The PDK used here is IHP SG13G2 with a modified .lib file: the timing, capacitance and power values were changed, while the .lef, .gds and wire RC files are unchanged. All results below are for the modified .lib, and differ from what the original PDK gives.

==> src/rtl/idu_seq.sv <==
// idu_seq: sequential front end of the T84C increment/decrement unit.
// Holds the IDU register, forms pass/inc/dec results through a grouped
// carry-lookahead chain, and returns them over a done/ack handshake.
// A repeat-decrement mode counts the register down once per clock until it
// reaches zero (or abort is raised), for BC counting in block instructions.
// Optional feature: define IDU_ZERO_DETECT_EN to register a zero flag
// alongside dout; otherwise zero is tied low.
//
// state | meaning
// IDLE  | waiting for start; captures din/op
// CALC  | single-cycle pass/inc/dec, writes dout
// RPT   | decrement once per clock until zero or abort
// HOLD  | done high, result held until ack
module idu_seq #(
    parameter int WIDTH = 16,
    parameter int GROUP = 4
) (
    input  logic             clk,
    input  logic             nreset,
    input  logic             start,
    input  logic [1:0]       op,
    input  logic [WIDTH-1:0] din,
    input  logic             abort,
    input  logic             ack,
    output logic             busy,
    output logic             step,
    output logic             done,
    output logic [WIDTH-1:0] dout,
    output logic             carry_out,
    output logic             zero
);

    localparam int NGRP = WIDTH / GROUP;

    localparam logic [1:0] OP_PASS = 2'b00;
    localparam logic [1:0] OP_INC  = 2'b01;
    localparam logic [1:0] OP_DEC  = 2'b10;
    localparam logic [1:0] OP_RPT  = 2'b11;

    typedef enum logic [1:0] {IDLE, CALC, RPT, HOLD} state_t;

    state_t           state;
    logic [WIDTH-1:0] q;
    logic [1:0]       op_l;

    logic [WIDTH-1:0] a_in;
    logic [WIDTH-1:0] cy;
    logic [WIDTH-1:0] sum;
    logic [WIDTH-1:0] dec_val;
    logic [WIDTH-1:0] res;
    logic             c_all;
    logic             gc;
    logic             run;

    logic             wb_en;
    logic [WIDTH-1:0] wb_val;
    logic             wb_carry;

    // Increment works on q directly; decrement reuses the same chain on ~q.
    assign a_in = (op_l == OP_INC) ? q : ~q;

    // Grouped lookahead: group carry-in is the AND of all lower groups, then
    // ripples inside the group. cy[i] ends up as AND(a_in[i-1:0]).
    always_comb begin
        cy  = '0;
        gc  = 1'b1;
        run = 1'b1;
        for (int g = 0; g < NGRP; g++) begin
            run = gc;
            for (int k = 0; k < GROUP; k++) begin
                cy[g*GROUP+k] = run;
                run           = run & a_in[g*GROUP+k];
            end
            gc = gc & (&a_in[g*GROUP +: GROUP]);
        end
        c_all = gc;
    end

    assign sum     = a_in ^ cy;
    assign dec_val = ~sum;

    // Result select for the single-cycle CALC operation.
    always_comb begin
        case (op_l)
            OP_PASS: res = q;
            OP_INC:  res = sum;
            default: res = dec_val;
        endcase
    end

    // Writeback decision: CALC always writes; RPT writes on abort or when
    // the count lands on zero. The 0 -> all-ones wrap is not a terminal case.
    always_comb begin
        wb_en    = 1'b0;
        wb_val   = res;
        wb_carry = 1'b0;
        case (state)
            CALC: begin
                wb_en    = 1'b1;
                wb_val   = res;
                wb_carry = ((op_l == OP_INC) || (op_l == OP_DEC)) && c_all;
            end
            RPT: begin
                if (abort) begin
                    wb_en  = 1'b1;
                    wb_val = q;
                end else if (dec_val == '0) begin
                    wb_en  = 1'b1;
                    wb_val = '0;
                end
            end
            default: ;
        endcase
    end

    // Sequencer state, IDU register and registered handshake outputs.
    always_ff @(posedge clk or negedge nreset) begin
        if (!nreset) begin
            state     <= IDLE;
            q         <= '0;
            op_l      <= OP_PASS;
            dout      <= '0;
            carry_out <= 1'b0;
            done      <= 1'b0;
            step      <= 1'b0;
            busy      <= 1'b0;
        end else begin
            step <= 1'b0;
            case (state)
                IDLE: begin
                    if (start) begin
                        q     <= din;
                        op_l  <= op;
                        busy  <= 1'b1;
                        state <= (op == OP_RPT) ? RPT : CALC;
                    end
                end
                CALC: begin
                    dout      <= wb_val;
                    carry_out <= wb_carry;
                    done      <= 1'b1;
                    state     <= HOLD;
                end
                RPT: begin
                    if (!abort) begin
                        q    <= dec_val;
                        step <= 1'b1;
                    end
                    if (wb_en) begin
                        dout      <= wb_val;
                        carry_out <= 1'b0;
                        done      <= 1'b1;
                        state     <= HOLD;
                    end
                end
                HOLD: begin
                    if (ack) begin
                        done  <= 1'b0;
                        busy  <= 1'b0;
                        state <= IDLE;
                    end
                end
                default: state <= IDLE;
            endcase
        end
    end

`ifdef IDU_ZERO_DETECT_EN
    // Zero flag tracks whatever is written into dout.
    always_ff @(posedge clk or negedge nreset) begin
        if (!nreset) begin
            zero <= 1'b0;
        end else if (wb_en) begin
            zero <= ~|wb_val;
        end
    end
`else
    assign zero = 1'b0;
`endif

endmodule
==> config.mk <==
export PLATFORM = ihp-sg13g2
export DESIGN_NAME = idu_seq
export DESIGN_NICKNAME = d
export VERILOG_FILES = /design/src/rtl/idu_seq.sv
export SDC_FILE = /design/constraint.sdc
export NUM_CORES = 1
export LEC_CHECK = 0
export BUFFER_PORTS_ARGS = -buffer_cell sg13g2_buf_2
export CORE_MARGIN = 24
export CORE_UTILIZATION = 40
export CTS_CLUSTER_DIAMETER = 80
export DETAILED_ROUTE_END_ITERATION = 12
export GPL_TIMING_DRIVEN = 0
export LIB_FILES = /design/modified/sg13g2_stdcell_typ_1p20V_25C.lib
export PLACE_DENSITY_LB_ADDON = 0.25
export SETUP_SLACK_MARGIN = 0.3
export SLEW_MARGIN = 10
export SYNTH_ARGS = -nofsm -noshare
export SYNTH_HDL_FRONTEND = slang
export SYNTH_SLANG_ARGS = --single-unit
export TNS_END_PERCENT = 100
==> constraint.sdc <==
create_clock -name clk -period 3.05 [get_ports clk]
set_clock_uncertainty 0.05 [all_clocks]
set_input_delay 0.7625 -clock clk [delete_from_list [all_inputs] [get_ports clk]]
set_output_delay 0.7625 -clock clk [all_outputs]
set_load 0.02 [all_outputs]
==> ihp-sg13g2_excerpts/config.mk <==
# Some lines of ihp-sg13g2/config.mk
# A value set with ?= is a default, which the design's own settings replace.
export DONT_USE_CELLS += \
sg13g2_lgcp_1 \
sg13g2_sighold \
sg13g2_slgcp_1 \
sg13g2_dfrbp_2
export IO_PLACER_V ?= Metal2
export IO_PLACER_H ?= Metal3
export MIN_ROUTING_LAYER    ?= Metal2
export MAX_ROUTING_LAYER    ?= Metal5
==> ihp-sg13g2_excerpts/tech.lef <==
# Some lines of ihp-sg13g2/lef/sg13g2_tech.lef
LAYER Metal2
  TYPE ROUTING ;
  DIRECTION VERTICAL ;
  PITCH 0.48 ;
  WIDTH 0.20 ;
END Metal2
LAYER Metal3
  TYPE ROUTING ;
  DIRECTION HORIZONTAL ;
  PITCH 0.42 ;
  WIDTH 0.20 ;
END Metal3
LAYER Metal4
  TYPE ROUTING ;
  DIRECTION VERTICAL ;
  PITCH 0.48 ;
  WIDTH 0.20 ;
END Metal4
LAYER Metal5
  TYPE ROUTING ;
  DIRECTION HORIZONTAL ;
  PITCH 0.42 ;
  WIDTH 0.20 ;
END Metal5
# Some lines of ihp-sg13g2/lef/sg13g2_stdcell.lef
SITE CoreSite
  CLASS CORE ;
  SIZE 0.48 BY 3.78 ;
END CoreSite
==> ihp-sg13g2_excerpts/setRC.tcl <==
# Some lines of ihp-sg13g2/setRC.tcl
# kohm/um and pF/um, for estimates until the routed wires are extracted.
set_layer_rc -layer Metal2 -resistance 2.53519E-03 -capacitance 1.69121E-04
set_layer_rc -layer Metal3 -resistance 1.54329E-03 -capacitance 1.82832E-04
set_layer_rc -layer Metal4 -resistance 6.31424E-04 -capacitance 1.66454E-04
set_layer_rc -layer Metal5 -resistance 6.84051E-04 -capacitance 8.57431E-05
set_wire_rc -signal -resistance 2.07259E-03 -capacitance 1.73072E-04
set_wire_rc -clock -resistance 2.48603E-03 -capacitance 1.44812E-04
==> ihp-sg13g2_excerpts/modified/cells.lib <==
/* modified .lib (not the original values) */
/* An excerpt, not the whole library; the values are the modified ones that the flow read. It holds,
   for a selection of cell families, the type with the most instances after synthesis of the first
   run. It also covers part of the worst setup path after layout of the first run. Some of that
   path's arcs have their delay table, with only the index points near the path's slews and loads.
   Where several tables fit an arc's edges, the slowest sets its delay; tables that set no delay on
   this path are left out. The other tables are samples, cut to their first index points. Other
   cells, attributes and tables are omitted. */
/* /design/modified/sg13g2_stdcell_typ_1p20V_25C.lib (modified) */
library (sg13g2_stdcell_typ_1p20V_25C) {
  delay_model : table_lookup;
  capacitive_load_unit (1,pf);
  leakage_power_unit : "1pW";
  time_unit : "1ns";
  voltage_unit : "1V";
  nom_voltage : 1.2;
  power_lut_template (POWER_7x7ds1) {
    variable_1 : input_transition_time;
    variable_2 : total_output_net_capacitance;
  }
  lu_table_template (TIMING_DELAY_7x7ds1) {
    variable_1 : input_net_transition;
    variable_2 : total_output_net_capacitance;
  }
  power_lut_template (passive_POWER_7x1ds1) {
    variable_1 : input_transition_time;
  }
  cell (sg13g2_a21oi_1) {
    area : 9.072;
    cell_leakage_power : 61.8176;
    pin (Y) {
      direction : "output";
      function : "!((A1*A2)+B1)";
      max_capacitance : 0.3;
      internal_power () {
        related_pin : "B1";
        rise_power (POWER_7x7ds1) {
          index_1 ("0.0186, 0.0966");
          index_2 ("0.001, 0.0234, 0.039");
          values ( \
            "0.00196225, 0.00235377, 0.00231765", \
            "0.00191024, 0.00213601, 0.00217803" \
          );
        }
      }
    }
    pin (A1) {
      direction : "input";
      capacitance : 0.00241114;
    }
    pin (A2) {
      direction : "input";
      capacitance : 0.00243959;
    }
    pin (B1) {
      direction : "input";
      capacitance : 0.00230263;
    }
  }
  cell (sg13g2_a221oi_1) {
    area : 14.5152;
    pin (Y) {
      direction : "output";
      function : "!((A1*A2)+(B1*B2)+C1)";
      max_capacitance : 0.3;
      timing () {
        related_pin : "B1";
        timing_sense : negative_unate;
        timing_type : combinational;
        when : "(A1 * !A2 * B2 * !C1)";
        cell_fall (TIMING_DELAY_7x7ds1) {
          index_1 ("0.0186, 0.0966");
          index_2 ("0.001, 0.0234");
          values ( \
            "0.0379299, 0.116651", \
            "0.0641052, 0.15178" \
          );
        }
      }
    }
    pin (A1) {
      direction : "input";
      capacitance : 0.00237324;
    }
    pin (A2) {
      direction : "input";
      capacitance : 0.00240198;
    }
    pin (B1) {
      direction : "input";
      capacitance : 0.00233962;
    }
    pin (B2) {
      direction : "input";
      capacitance : 0.00241647;
    }
    pin (C1) {
      direction : "input";
      capacitance : 0.00228472;
    }
  }
  cell (sg13g2_and2_1) {
    area : 9.072;
    cell_leakage_power : 64.6767;
    pin (X) {
      direction : "output";
      function : "(A*B)";
      max_capacitance : 0.3;
      timing () {
        related_pin : "A";
        timing_sense : positive_unate;
        timing_type : combinational;
        cell_rise (TIMING_DELAY_7x7ds1) {
          index_1 ("0.0186, 0.0966");
          index_2 ("0.001, 0.0234, 0.039");
          values ( \
            "0.0855238, 0.174256, 0.230633", \
            "0.127048, 0.217036, 0.273315" \
          );
        }
      }
    }
    pin (A) {
      direction : "input";
      capacitance : 0.00216118;
    }
    pin (B) {
      direction : "input";
      capacitance : 0.0021557;
    }
  }
  cell (sg13g2_buf_1) {
    area : 7.2576;
    cell_leakage_power : 81.6346;
    pin (X) {
      direction : "output";
      function : "A";
      max_capacitance : 0.3;
    }
    pin (A) {
      direction : "input";
      capacitance : 0.00215022;
    }
  }
  cell (sg13g2_buf_2) {
    area : 9.072;
    pin (X) {
      direction : "output";
      function : "A";
      max_capacitance : 0.6;
      timing () {
        related_pin : "A";
        timing_sense : positive_unate;
        timing_type : combinational;
        cell_fall (TIMING_DELAY_7x7ds1) {
          index_1 ("0.0186, 0.0966");
          index_2 ("0.001, 0.0468");
          values ( \
            "0.0500591, 0.100506", \
            "0.0798095, 0.131322" \
          );
        }
      }
    }
    pin (A) {
      direction : "input";
      capacitance : 0.0024883;
    }
  }
  cell (sg13g2_dfrbpq_1) {
    area : 48.9888;
    cell_leakage_power : 301.204;
    pin (Q) {
      direction : "output";
      function : "IQ";
      max_capacitance : 0.3;
      timing () {
        related_pin : "CLK";
        timing_sense : non_unate;
        timing_type : rising_edge;
        cell_rise (TIMING_DELAY_7x7ds1) {
          index_1 ("0.0186, 0.0966");
          index_2 ("0.001, 0.0234");
          values ( \
            "0.228216, 0.323472", \
            "0.283069, 0.379165" \
          );
        }
      }
    }
    pin (CLK) {
      direction : "input";
      capacitance : 0.00282507;
      internal_power () {
        rise_power (passive_POWER_7x1ds1) {
          index_1 ("0.0186, 0.0966");
          values ( \
            "0.0131457, 0.012686" \
          );
        }
      }
    }
    pin (D) {
      direction : "input";
      capacitance : 0.00144801;
    }
    pin (RESET_B) {
      direction : "input";
      capacitance : 0.00518839;
    }
    ff (IQ,IQN) {
      clear : "RESET_B'";
      clocked_on : "CLK";
      next_state : "D";
    }
  }
  cell (sg13g2_inv_1) {
    area : 5.4432;
    cell_leakage_power : 26.4613;
    pin (Y) {
      direction : "output";
      function : "!(A)";
      max_capacitance : 0.3;
      timing () {
        related_pin : "A";
        timing_sense : negative_unate;
        timing_type : combinational;
        cell_rise (TIMING_DELAY_7x7ds1) {
          index_1 ("0.0186, 0.0966, 0.174");
          index_2 ("0.001, 0.0234");
          values ( \
            "0.0261172, 0.107819", \
            "0.0505884, 0.161771", \
            "0.0628133, 0.204508" \
          );
        }
      }
    }
    pin (A) {
      direction : "input";
      capacitance : 0.00223661;
    }
  }
  cell (sg13g2_mux2_1) {
    area : 18.144;
    cell_leakage_power : 135.486;
    pin (X) {
      direction : "output";
      function : "(!S*A0)+(S*A1)";
      max_capacitance : 0.3;
      timing () {
        related_pin : "A0";
        timing_sense : positive_unate;
        timing_type : combinational;
        cell_rise (TIMING_DELAY_7x7ds1) {
          index_1 ("0.0186, 0.0966, 0.174");
          index_2 ("0.001, 0.0234, 0.039");
          values ( \
            "0.0956479, 0.181146, 0.234887", \
            "0.138643, 0.224544, 0.278402", \
            "0.167901, 0.254883, 0.308914" \
          );
        }
      }
    }
    pin (A0) {
      direction : "input";
      capacitance : 0.00233566;
    }
    pin (A1) {
      direction : "input";
      capacitance : 0.00242307;
    }
    pin (S) {
      direction : "input";
      capacitance : 0.00424226;
    }
  }
  cell (sg13g2_nand2_1) {
    area : 7.2576;
    cell_leakage_power : 45.4975;
    pin (Y) {
      direction : "output";
      function : "!(A*B)";
      max_capacitance : 0.3;
    }
    pin (A) {
      direction : "input";
      capacitance : 0.00317452;
    }
    pin (B) {
      direction : "input";
      capacitance : 0.00327593;
    }
  }
  cell (sg13g2_nand4_1) {
    area : 10.8864;
    pin (Y) {
      direction : "output";
      function : "!(A*B*C*D)";
      max_capacitance : 0.3;
      timing () {
        related_pin : "D";
        timing_sense : negative_unate;
        timing_type : combinational;
        cell_fall (TIMING_DELAY_7x7ds1) {
          index_1 ("0.0966, 0.174");
          index_2 ("0.001, 0.0234, 0.039");
          values ( \
            "0.14252, 0.37988, 0.540892", \
            "0.165715, 0.410601, 0.572318" \
          );
        }
      }
    }
    pin (A) {
      direction : "input";
      capacitance : 0.00315813;
    }
    pin (B) {
      direction : "input";
      capacitance : 0.00331137;
    }
    pin (C) {
      direction : "input";
      capacitance : 0.00333198;
    }
    pin (D) {
      direction : "input";
      capacitance : 0.00329927;
    }
  }
  cell (sg13g2_nor2_1) {
    area : 7.2576;
    cell_leakage_power : 67.9973;
    pin (Y) {
      direction : "output";
      function : "!(A+B)";
      max_capacitance : 0.3;
    }
    pin (A) {
      direction : "input";
      capacitance : 0.00218929;
    }
    pin (B) {
      direction : "input";
      capacitance : 0.00210172;
    }
  }
  cell (sg13g2_nor2b_1) {
    area : 9.072;
    pin (Y) {
      direction : "output";
      function : "!(A+!B_N)";
      max_capacitance : 0.3;
      timing () {
        related_pin : "A";
        timing_sense : negative_unate;
        timing_type : combinational;
        cell_fall (TIMING_DELAY_7x7ds1) {
          index_1 ("0.0966, 0.174, 0.3294, 0.6408");
          index_2 ("0.001, 0.0234");
          values ( \
            "0.051695, 0.143746", \
            "0.0653776, 0.18498", \
            "0.0825112, 0.246659", \
            "0.104663, 0.336914" \
          );
        }
      }
    }
    pin (A) {
      direction : "input";
      capacitance : 0.00210491;
    }
    pin (B_N) {
      direction : "input";
      capacitance : 0.00163147;
    }
  }
  cell (sg13g2_o21ai_1) {
    area : 9.072;
    cell_leakage_power : 78.5168;
    pin (Y) {
      direction : "output";
      function : "!((A1+A2)*B1)";
      max_capacitance : 0.3;
      timing () {
        related_pin : "A1";
        timing_sense : negative_unate;
        timing_type : combinational;
        cell_rise (TIMING_DELAY_7x7ds1) {
          index_1 ("0.0186, 0.0966");
          index_2 ("0.001, 0.0234, 0.039");
          values ( \
            "0.062831, 0.210209, 0.311125", \
            "0.0896274, 0.24067, 0.341852" \
          );
        }
      }
      internal_power () {
        related_pin : "B1";
        rise_power (POWER_7x7ds1) {
          index_1 ("0.0186, 0.0966, 0.174");
          index_2 ("0.001, 0.0234");
          values ( \
            "0.00238207, 0.00310443", \
            "0.00216635, 0.00277245", \
            "0.00237491, 0.00256898" \
          );
        }
      }
    }
    pin (A1) {
      direction : "input";
      capacitance : 0.00276467;
    }
    pin (A2) {
      direction : "input";
      capacitance : 0.00273929;
    }
    pin (B1) {
      direction : "input";
      capacitance : 0.0026319;
    }
  }
  cell (sg13g2_or2_1) {
    area : 9.072;
    cell_leakage_power : 52.8517;
    pin (X) {
      direction : "output";
      function : "(A+B)";
      max_capacitance : 0.3;
      timing () {
        related_pin : "A";
        timing_sense : positive_unate;
        timing_type : combinational;
        cell_rise (TIMING_DELAY_7x7ds1) {
          index_1 ("0.0186, 0.0966");
          index_2 ("0.001, 0.0234");
          values ( \
            "0.0687674, 0.149256", \
            "0.114107, 0.195234" \
          );
        }
      }
    }
    pin (A) {
      direction : "input";
      capacitance : 0.00190094;
    }
    pin (B) {
      direction : "input";
      capacitance : 0.00176878;
    }
  }
  cell (sg13g2_tielo) {
    area : 7.2576;
    cell_leakage_power : 31.8164;
    pin (L_LO) {
      direction : "output";
      function : "0";
    }
  }
  cell (sg13g2_xnor2_1) {
    area : 14.5152;
    cell_leakage_power : 142.18;
    pin (Y) {
      direction : "output";
      function : "!(A^B)";
      max_capacitance : 0.3;
      timing () {
        related_pin : "A";
        timing_sense : non_unate;
        timing_type : combinational;
        cell_rise (TIMING_DELAY_7x7ds1) {
          index_1 ("0.0186, 0.0966, 0.174");
          index_2 ("0.001, 0.0234");
          values ( \
            "0.056028, 0.192007", \
            "0.0843959, 0.22514", \
            "0.102019, 0.253758" \
          );
        }
      }
    }
    pin (A) {
      direction : "input";
      capacitance : 0.00483474;
    }
    pin (B) {
      direction : "input";
      capacitance : 0.00437595;
    }
  }
}
Results with the modified .lib:
Use of the excerpt's cells after synthesis of the first run

Cells by type:

| cell type                     | count | area (µm²) |
|---|---|---|
| o21ai_1                       | 41    | 372.0 |
| dfrbpq_1                      | 40    | 1,959.6 |
| nand2_1                       | 34    | 246.8 |
| a21oi_1                       | 28    | 254.0 |
| buf_1                         | 26    | 188.7 |
| inv_1                         | 23    | 125.2 |
| nor2_1                        | 21    | 152.4 |
| nor2b_1                       | 12    | 108.9 |
| mux2_1                        | 10    | 181.4 |
| a221oi_1                      | 10    | 145.2 |
| xnor2_1                       | 9     | 130.6 |
| or2_1                         | 9     | 81.6 |
| and2_1                        | 7     | 63.5 |
| nand4_1                       | 4     | 43.5 |
| buf_2                         | 3     | 27.2 |
| tielo                         | 1     | 7.3 |
| types not in the excerpt (17) | 111   | 1,232.9 |
| all cells                     | 389   | 5,320.8 |

Slew, load and delay along the final worst setup path of the first run

Extracted parasitics: loads include the wires, and delays are computed at the effective capacitance, not at the whole load.

Kind: reg-to-reg
Clock arrival at the launching flip-flop: 0.1787 ns

Arcs:

| cell type | timing arc | edge in and out | wire delay to the input (ns) | input transition (ns) | load (pF) | arc delay (ns) |
|---|---|---|---|---|---|---|
| dfrbpq_1  | CLK->Q     | rise->rise      | 0.0000                       | 0.0335                | 0.0098    | 0.2762 |
| buf_8     | A->X       | rise->rise      | 0.0001                       | 0.0721                | 0.0168    | 0.0722 |
| buf_1     | A->X       | rise->rise      | 0.0001                       | 0.0198                | 0.0307    | 0.1116 |
| nor2b_1   | A->Y       | rise->fall      | 0.0002                       | 0.1072                | 0.0030    | 0.0623 |
| buf_2     | A->X       | fall->fall      | 0.0000                       | 0.0401                | 0.0325    | 0.0928 |
| buf_1     | A->X       | fall->fall      | 0.0004                       | 0.0509                | 0.0104    | 0.0736 |
| buf_1     | A->X       | fall->fall      | 0.0001                       | 0.0341                | 0.0331    | 0.1116 |
| o21ai_1   | A1->Y      | fall->rise      | 0.0003                       | 0.0884                | 0.0035    | 0.1033 |
| a221oi_1  | B1->Y      | rise->fall      | 0.0000                       | 0.0746                | 0.0197    | 0.1276 |
| nor4_2    | A->Y       | fall->rise      | 0.0003                       | 0.1272                | 0.0055    | 0.2046 |
| nand4_1   | D->Y       | rise->fall      | 0.0001                       | 0.1359                | 0.0282    | 0.4443 |
| nor2_2    | B->Y       | fall->rise      | 0.0006                       | 0.4336                | 0.0355    | 0.3337 |
| nor2b_1   | A->Y       | rise->fall      | 0.0002                       | 0.2801                | 0.0056    | 0.1080 |

Arrival: 2.3031 ns
Required time: 2.9908 ns
Path slack: 0.6877 ns

Results with the modified .lib:
==> reports/metrics.csv, run 1 <==
metric,value,unit
status,"complete, no violations",
worstPathCellList,"buf_8, buf_1, nor2b_1, buf_2, buf_1, buf_1, o21ai_1, a221oi_1, nor4_2, nand4_1, nor2_2, nor2b_1",
min_from,dout[0],
grt_max_degree,9,
drive_gt1_share,12.4,%
critical-path-top-cell-by-count,sg13g2_buf_1,
power.ir.vdd_worst,0.00841,V
hpwlAfterDp,11400,µm
post_drt_wl_per_cell,29.9,µm
post_syn_instances,389,
worst_pin_slew,0.434,ns
family_with_the_most_delay_on_the_worst_path,simple AND/OR/NAND/NOR gates,
multi_input_comb_area,2990,µm²
worst_setup_path_end_kind,flip-flop,
via_count_of_the_first_global_routing_pass,3221,
vias,3199,
synth_sequential_area_ratio,36.8,%
gpl.final_weighted_congestion,0.497,
leakage,0.239,µW
timing.hold.worst.class,reg -> reg,
n_antenna_cell,0,
post_synth_mux_area_share,3.41,%
post-cts-setup-buffer-count,0,
cts_hold_repair.buffers,0,
cp_num_buf_inv,5,
routed_via_density,6.73,
beginning_of_the_worst_register_to_register_path,op_l[1],
finalHoldWorstSlack,0.336,ns
finalWirelength,14200,µm
seqCellArea,1960,µm²
floorplan.die.width,163,µm
drcViolationCount,0,
synth.net_count,412,
drv_fanout,0,
global_route.usage.metal4,0.341,%
boundaryPins,44,
wire_length_of_the_first_global_routing_pass,22000,µm
row_count,29,
slowest_delay,0.44,ns
cts_inserted_buffers,9,
grt.metal3_usage,12.3,%
unique_masters_post_synth,33,
crit_slowest_cell,sg13g2_nand4_1,
globalRoute.busiestLayer,Metal2,
finalSetupViolCount,0,
worstSkewPairLatency,0.19,ns
synth-compound-area-share,24.2,%
fin_crit_sh,77.5,%
totalNegativeSetupSlack,0,ns
reg2reg_slack,0.69,ns
floorplan.tapcells,0,
layout_min_cycle_time,2.36,ns
antenna_found_initial,0,
worstSetupPathType,reg -> reg,
timing.hold.worst_endpoint,dout[0],
critical_path.reg2reg.endpoint,dout[12],
ctsResizeCount,0,
post-layout-total-power,3240,µW
ys_seq_elements,40,
avgSynthCellArea,13.7,µm²
finalHoldViolCount,0,
synth_comb_area_leader,simple AND/OR/NAND/NOR gates,
area_delta_synth_final,14.4,%
syn_area,5320,µm²
root_buffer,sg13g2_buf_4,
tritoncts,built,
fp.coreArea,12600,µm²
yosys_most_used_dff,sg13g2_dfrbpq_1,
post_synth_xor_area_fraction,2.73,%
dr.pass1.iters,4,
power.density,532,nW/µm²
finalMaxSlewViolations,0,
finish.net_count,500,
cts.reportedPaths.clkPinSlew,0.04,ns
clock-sinks,40,
ff2ff_path_depth,12,
metal2_usage,17.6,%
ant_nets,0,
fillerInstances,810,
global_route.overflow_total,0,
critPathRequiredTime,2.99,ns
rsz0062_at_grt,no,
cts_max_path_buffers,2,
hold_depth,1,
max_cap_violations,0,
drt-initial-drc-count,240,
critical_path.max_fanout,8,
io_buffer_count,42,
ys_warn_count,1,
mostFrequentLayoutCell,sg13g2_buf_1,
commonest_cells_after_routing_fill_and_taps_aside,"sg13g2_buf_1, sg13g2_buf_2, sg13g2_o21ai_1",
height_of_the_die,163,µm
floorplan.initialDensity,42.1,%
cp-start-kind,flip-flop,
cp.arrival,2.30,ns
floorplan_die_area,26700,µm²
global_route.usage.total,7.42,%
fmax,0.423,GHz
maxSlewHeadroom,82.7,%
simple_gate_area_share_of_the_yosys_netlist,25.8,%
cts.htree.levels,3,
## cells in the mapped netlist (10+ instances only)
master,n,area [µm²]
sg13g2_mux2_1,10,181
sg13g2_a21o_1,21,267
sg13g2_nor2_1,21,152
sg13g2_buf_1,26,189
sg13g2_a221oi_1,10,145
sg13g2_a22oi_1,23,250
sg13g2_a21oi_1,28,254
sg13g2_o21ai_1,41,372
sg13g2_nand2_1,34,247
sg13g2_nor2b_1,12,109
sg13g2_nand3_1,28,254
sg13g2_dfrbpq_1,40,1960
sg13g2_inv_1,23,125
## cell type report
cell class              count  area share, %
repair buffers             77           10.4
inverters                  23           2.06
plain buffers              30           3.93
multi-input cells         295           49.1
flip-flops and latches     40           32.2
tie cells                   1          0.119
clock buffers               9           2.15
## cell families after synthesis
family,after synthesis
flops,40
mux,10
xor+xnor,10
simple gates,152
compound gates,123
buf+inv,53
other cells,1
## registers in the layout, indices dropped and copies added, names as in the netlist
name       cells
dout          16
state          2
q             16
op_l           2
busy           1
carry_out      1
done           1
step           1
## stage by stage
stage	area, µm²	util (%)	cells	worst slack [ns]
after floorplan	5320	-	389	1.27
after global placement	5700	45.2	431	0.871
after detailed placement	5960	47.2	466	0.735
after CTS	6090	48.2	475	0.722
after global routing	6090	48.2	475	0.483
final	6090	48.2	475	0.688
## worst max path at each step
stage	start	to	cells after the start
global route	op_l[1]	dout[12]	12
detailed placement	op_l[1]	dout[3]	12
floorplan	abort	dout[10]	8
CTS	op_l[1]	dout[12]	12
finish	op_l[1]	dout[12]	12
global placement	abort	dout[10]	9
## power breakdown
part | total [µW] | switching (µW) | internal (µW)
sequential | 1370 | 117 | 1250
combinational | 1580 | 834 | 747
clock | 291 | 125 | 166
total | 3240 | 1080 | 2160
## metal layers
| layer | vias to the layer above | wire [µm] |
|---|---|---|
| Metal1 | 1588 | - |
| Metal2 | 1482 | 6670 |
| Metal3 | 125 | 6590 |
| Metal4 | 4 | 884 |
| Metal5 | - | 71 |
(Power assumes the default switching activity.)
==> run 2, diff against run 1 <==
==> constraint.sdc (replaced) <==
create_clock -name clk -period 1.95 [get_ports clk]
set_clock_uncertainty 0.05 [all_clocks]
set_input_delay 0.4875 -clock clk [delete_from_list [all_inputs] [get_ports clk]]
set_output_delay 0.4875 -clock clk [all_outputs]
set_load 0.02 [all_outputs]
Results with the modified .lib:
==> run 2 against run 1 <==
Compared with the run above: clock power grew 83%; via count is 12% higher; the run now ends with negative setup slack unresolved; non-clock buffer count is 63 higher; design area is 13% higher; sequential share of layout area shrank 3.6 points.
==> reports/metrics.csv, run 2 (same netlist as run 1, synthesis figures left out) <==
metric,value,unit,change
post_drt_wl_per_cell,28.6,µm,-4.4%
vias,3578,,+12%
critical_path.reg2reg.endpoint,dout[14],,
post-place-cells,466,,unchanged
layout_min_cycle_time,2.01,ns,-0.356 ns
cts.htree.levels,3,,unchanged
clock-sinks,40,,unchanged
ant_nets,0,,unchanged
slowest_delay,0.26,ns,-0.18 ns
cts_hold_repair.buffers,0,,unchanged
power.density,832,nW/µm²,+56%
finalWorstSetupSlack,-0.0565,ns,-0.744 ns
failed_checks,negative setup slack,,
maxSlewHeadroom,88.0,%,+5.2 points
status,finished with violations,,
hold_depth,1,,unchanged
boundaryPins,44,,unchanged
pwr-share-comb,53.0,%,+4.2 points
area_delta_synth_final,29.6,%,
via_count_of_the_first_global_routing_pass,3417,,+6.1%
commonest_cells_after_routing_fill_and_taps_aside,"sg13g2_buf_1, sg13g2_buf_2, sg13g2_o21ai_1",,
cts_inserted_buffers,9,,unchanged
n_antenna_cell,0,,unchanged
worstSetupPathType,reg -> reg,,
largest_registers,"dout x16, q x16",,
drv_fanout,0,,unchanged
fillerInstances,756,,-6.7%
drt-metal2-wl,7340,µm,+10%
finalHoldViolCount,0,,unchanged
worstSkewPairLatency,0.19,ns,about the same
cts.reportedPaths.clkPinSlew,0.03,ns,about the same
floorplan.initialDensity,42.1,%,unchanged
fp.coreArea,12600,µm²,unchanged
floorplan.tapcells,0,,unchanged
reg2reg_slack,-0.06,ns,-0.74 ns
power.internal,3890,µW,+80%
gpl.final_weighted_congestion,0.495,,-0.48%
finish.net_count,563,,+13%
metal4RoutedLength,1210,µm,+37%
height_of_the_die,163,µm,unchanged
io_buffer_count,42,,unchanged
power.ir.vdd_worst,0.0113,V,+34%
floorplan.die.width,163,µm,unchanged
fin_crit_sh,103,%,+25 points
crit_slowest_cell,sg13g2_dfrbpq_1,,
worst_setup_path_end_kind,flip-flop,,
root_buffer,sg13g2_buf_4,,
mostFrequentLayoutCell,sg13g2_buf_1,,
antenna_found_initial,0,,unchanged
critPathRequiredTime,1.92,ns,-1.07 ns
drcViolationCount,0,,unchanged
cp-start-kind,flip-flop,,
route.metal3.wl,7020,µm,+6.4%
timing.hold.worst_endpoint,dout[8],,
cp.arrival,1.98,ns,-0.32 ns
drive_gt1_share,21.3,%,+8.9 points
routed_via_density,6.57,,-2.5%
critical-path-top-cell-by-count,sg13g2_buf_2,,
wire_length_of_the_first_global_routing_pass,23300,µm,+6.0%
drt-initial-drc-count,306,,+28%
totalNegativeSetupSlack,-0.579,ns,-0.579 ns
finalSetupViolCount,15,,+15
max_cap_violations,0,,unchanged
ff2ff_path_depth,17,,+5
finalMaxSlewViolations,0,,unchanged
fmax,0.498,GHz,+18%
share_seq_of_total_power,37.7,%,-4.5 points
min_from,dout[8],,
worst_pin_slew,0.302,ns,-0.131 ns
power_switching,1850,µW,+72%
layout.core_utilization,54.6,%,+6.4 points
floorplan_die_area,26700,µm²,unchanged
grt_max_degree,9,,unchanged
leakage,0.223,µW,-6.7%
final_cells,545,,+15%
row_count,29,,unchanged
beginning_of_the_worst_register_to_register_path,op_l[1],,
power_frac_clock,9.3,%,+0.3 points
tritoncts,built,,
hpwlAfterDp,11300,µm,-0.54%
timing.hold.worst.class,reg -> reg,,
finalWirelength,15600,µm,+9.7%
global_route.usage.total,7.81,%,+0.39 points
post-layout-total-power,5740,µW,+77%
rsz0062_at_grt,yes,,
switching_share,32.3,%,-0.95 points
cts_max_path_buffers,2,,unchanged
worstPathCellList,"buf_8, buf_16, nor2b_2, buf_2, buf_2, buf_2, nand4_1, buf_2, a22oi_1, buf_1, a21o_1, and4_1, a21oi_2, buf_2, buf_8, buf_8, a21o_1",,
dr.pass1.iters,5,,+1
global_route.overflow_total,0,,unchanged
critical_path.max_fanout,6,,-2
## run 2: changes by cell type in the layout (fill, tap and decap cells not counted), sizes merged
cell	change
buf	+70
## run 2: worst max-delay path, delay by kind of cell (launching register included)
kind            cells  cell delay, ns
compound gates      4            0.35
buf+inv            10            0.73
flops               1            0.26
simple gates        3            0.46
## run 2: layout make-up
cell class              count  area, µm²  share of cell area, %
multi-input cells         295       3070                   44.5
flip-flops and latches     40       1970                   28.6
repair buffers            140       1300                   18.8
plain buffers              30        245                   3.55
clock buffers              16        181                   2.63
inverters                  23        127                   1.84
tie cells                   1       7.26                  0.105
## run 2: stage by stage
stage	instance area [µm²]	setup slack [ns]	hold WS, ns
2_1_floorplan	5330	0.302	0.342
3_3_place_gp	5710	-0.216	0.323
3_5_place_dp	5970	-0.368	0.326
4_1_cts	6670	0.0651	0.341
5_1_grt	6890	-0.144	0.353
6_report	6890	-0.0565	0.337
## run 2: worst max-delay path by stage
stage,from,end,slack (ns),depth (start not counted)
floorplan,op_l[0],dout[5],0.30,9
global placement,q[3],dout[12],-0.22,7
detailed placement,op_l[1],dout[12],-0.37,9
CTS,op_l[1],dout[7],0.07,12
global route,op_l[1],dout[7],-0.14,16
finish,op_l[1],dout[14],-0.06,17
## run 2: per-layer routing
metal,share of wire [%],vias up,track usage (%)
Metal5,0.12,-,0
Metal4,7.8,3,0.290
Metal3,45,204,12.7
Metal2,47,1651,18.9
Metal1,-,1720,-
## run 2: power groups by stage
stage	Combinational (µW)	Sequential, µW	Clock (µW)
floorplan	1520	2200	0
global placement	2230	2140	0
detailed placement	2450	2160	0
CTS	2800	2150	540
global route	3270	2200	580
finish	3040	2160	532
## run 2: timing repair
action	CTS	global route
endpoints found under the hold margin	0	0
setup endpoints to repair	33	33
gates resized for setup	38	22
setup buffers	43	20
pin swaps	20	19
==> run 3, diff against run 2 <==
==> constraint.sdc (replaced) <==
create_clock -name clk -period 1.83 [get_ports clk]
set_clock_uncertainty 0.05 [all_clocks]
set_input_delay 0.4575 -clock clk [delete_from_list [all_inputs] [get_ports clk]]
set_output_delay 0.4575 -clock clk [all_outputs]
set_load 0.02 [all_outputs]
Results with the modified .lib:
==> run 3 against run 2 <==
Compared with the run above: the run still ends with negative setup slack unresolved; count of clock-buffer cells in the layout unchanged; total power up 8.7%; worst setup slack lost 0.15 ns; wire length increased by 2.4%; largest cell class unchanged; largest power group unchanged.
==> reports/metrics.csv, run 3 (same netlist as run 1, synthesis figures left out) <==
metric,value,unit,change
dr.pass1.iters,5,,unchanged
floorplan_die_area,26700,µm²,unchanged
max_cap_violations,0,,unchanged
maxSlewHeadroom,89.0,%,+1.0 points
switching_share,32.1,%,-0.15 points
largest_registers,"dout x16, q x16",,
reg2reg_slack,-0.21,ns,-0.15 ns
slowest_delay,0.27,ns,about the same
family_with_the_most_delay_on_the_worst_path,buffers and inverters,,
crit_slowest_cell,sg13g2_dfrbpq_1,,
failed_checks,negative setup slack,,
share_seq_of_total_power,37.0,%,-0.7 points
timing.hold.worst.class,reg -> reg,,
power_frac_clock,9.1,%,-0.2 points
drive_gt1_share,23.7,%,+2.5 points
cts.htree.levels,3,,unchanged
routed_via_density,6.57,,about the same
vias,3653,,+2.1%
drv_fanout,0,,unchanged
clock-sinks,40,,unchanged
drt-metal2-wl,7370,µm,+0.38%
mostFrequentLayoutCell,sg13g2_buf_1,,
hpwlAfterDp,11400,µm,+0.83%
timing.hold.worst_endpoint,dout[13],,
finish.net_count,574,,+2.0%
commonest_cells_after_routing_fill_and_taps_aside,"sg13g2_buf_1, sg13g2_buf_2, sg13g2_o21ai_1",,
drcViolationCount,0,,unchanged
power.ir.vdd_worst,0.00975,V,-13%
min_from,dout[13],,
ant_nets,0,,unchanged
hold_depth,1,,unchanged
critical_path.max_fanout,4,,-2
wire_length_of_the_first_global_routing_pass,23600,µm,+1.1%
ff2ff_path_depth,17,,unchanged
post_drt_wl_per_cell,28.7,µm,+0.37%
post-layout-total-power,6240,µW,+8.7%
cp.arrival,1.98,ns,about the same
area_delta_synth_final,33.8,%,
floorplan.die.width,163,µm,unchanged
pwr-share-comb,53.9,%,+0.9 points
beginning_of_the_worst_register_to_register_path,op_l[1],,
cts_max_path_buffers,2,,unchanged
status,finished with violations,,
critical-path-top-cell-by-count,sg13g2_buf_2,,
route.metal3.wl,7000,µm,-0.24%
power.internal,4240,µW,+9.0%
fin_crit_sh,111,%,+8.5 points
cts_inserted_buffers,9,,unchanged
finalWorstSetupSlack,-0.208,ns,-0.151 ns
via_count_of_the_first_global_routing_pass,3505,,+2.6%
worst_setup_path_end_kind,flip-flop,,
cp_num_buf_inv,10,,unchanged
boundaryPins,44,,unchanged
worstPathCellList,"buf_8, buf_16, nand2b_2, buf_2, nand3b_1, buf_1, buf_2, buf_2, buf_2, buf_2, buf_2, a22oi_1, nand3_1, buf_2, a21oi_2, nand2_2, a221oi_1",,
drt-initial-drc-count,313,,+2.3%
layout.core_utilization,56.4,%,+1.8 points
metal4RoutedLength,1550,µm,+27%
n_antenna_cell,0,,unchanged
floorplan.tapcells,0,,unchanged
height_of_the_die,163,µm,unchanged
worstSetupPathType,reg -> reg,,
grt_max_degree,9,,unchanged
finalHoldViolCount,0,,unchanged
finalWirelength,16000,µm,+2.4%
layout_min_cycle_time,2.04,ns,+0.0313 ns
cts_hold_repair.buffers,0,,unchanged
global_route.overflow_total,0,,unchanged
cp-start-kind,flip-flop,,
floorplan.initialDensity,42.1,%,unchanged
gpl.final_weighted_congestion,0.511,,+3.3%
tritoncts,built,,
root_buffer,sg13g2_buf_4,,
global_route.usage.total,7.88,%,+0.067 points
cts.reportedPaths.clkPinSlew,0.04,ns,about the same
worstSkewPairLatency,0.19,ns,about the same
antenna_found_initial,0,,unchanged
leakage,0.223,µW,about the same
fmax,0.491,GHz,-1.5%
power.density,876,nW/µm²,+5.3%
critical_path.reg2reg.endpoint,dout[15],,
finalMaxSlewViolations,0,,unchanged
critPathRequiredTime,1.77,ns,-0.15 ns
rsz0062_at_grt,yes,,
finalSetupViolCount,27,,+12
fp.coreArea,12600,µm²,unchanged
row_count,29,,unchanged
io_buffer_count,42,,unchanged
power_switching,2000,µW,+8.2%
worst_pin_slew,0.277,ns,-0.0252 ns
==> run 3: changes by cell type in the layout (fill, tap and decap cells not counted), moves of 2 or more <==
| cell | delta |
|---|---|
| sg13g2_nor2b_2 | -3 |
| sg13g2_buf_8 | +3 |
| sg13g2_a21oi_1 | -2 |
| sg13g2_nor2b_1 | +3 |
| sg13g2_nand2_1 | -2 |
| sg13g2_nor3_1 | -3 |
| sg13g2_a21oi_2 | +2 |
| sg13g2_buf_2 | +7 |
| sg13g2_nor3_2 | +3 |
| sg13g2_nand2_2 | +2 |
==> run 3: worst max path at each step <==
stage	from	slack, ns	cells past startpoint	end
after detailed placement	op_l[1]	-0.52	9	dout[3]
after global routing	op_l[1]	-0.29	17	dout[15]
after floorplan	op_l[0]	0.21	8	dout[3]
after global placement	q[2]	-0.40	7	dout[3]
final	op_l[1]	-0.21	17	dout[15]
after CTS	op_l[1]	-0.05	12	dout[5]
==> run 3: stage by stage <==
stage          area (µm²)  instances  setup WS, ns  hold slack [ns]  setup TNS [ns]
3_5_place_dp         5990        465        -0.522            0.325          -10.10
5_1_grt              7120        556        -0.287            0.362           -6.56
3_3_place_gp         5750        431        -0.402            0.322           -5.83
2_1_floorplan        5370        389         0.206            0.342               0
6_report             7120        556        -0.208            0.336           -3.66
4_1_cts              6820        535       -0.0525            0.341          -0.351
==> run 3: power groups by stage <==
stage | sequential [µW] | combinational [µW] | clock (µW)
floorplan | 2350 | 1650 | 0
global placement | 2290 | 2390 | 0
detailed placement | 2300 | 2630 | 0
CTS | 2300 | 3050 | 574
global route | 2350 | 3600 | 617
finish | 2310 | 3360 | 569
==> run 3: area by class of cell <==
| type | instances | area [µm²] |
|---|---|---|
| buffer | 30 | 279 |
| clock buffer | 16 | 181 |
| fill | 708 | 5510 |
| inverter | 23 | 125 |
| multi-input combinational | 295 | 3110 |
| sequential | 40 | 1970 |
| tie | 1 | 7.26 |
| timing repair buffer | 151 | 1450 |
==> run 3: worst reg2reg max path, stage delays in order, from the launching register on <==
cell and delay (ns):
sg13g2_dfrbpq_1 0.27, sg13g2_buf_8 0.07, sg13g2_buf_16 0.05, sg13g2_nand2b_2 0.12, sg13g2_buf_2 0.08, sg13g2_nand3b_1 0.15
sg13g2_buf_1 0.09, sg13g2_buf_2 0.06, sg13g2_buf_2 0.06, sg13g2_buf_2 0.06, sg13g2_buf_2 0.06, sg13g2_buf_2 0.06
sg13g2_a22oi_1 0.15, sg13g2_nand3_1 0.16, sg13g2_buf_2 0.10, sg13g2_a21oi_2 0.07, sg13g2_nand2_2 0.08, sg13g2_a221oi_1 0.12
==> run 3: layer usage <==
metal   part of all wire, %  GRT usage (%)
Metal4                  9.7          0.802
Metal3                   44           12.4
Metal2                   46           19.1
Metal5                 0.32              0
==> run 3: timing repair <==
item                       4_1_cts  5_1_grt
hold endpoints to repair         0        0
gates resized for setup         48       34
pin swaps                       36       23
setup endpoints to repair       35       35
setup buffers                   54       21
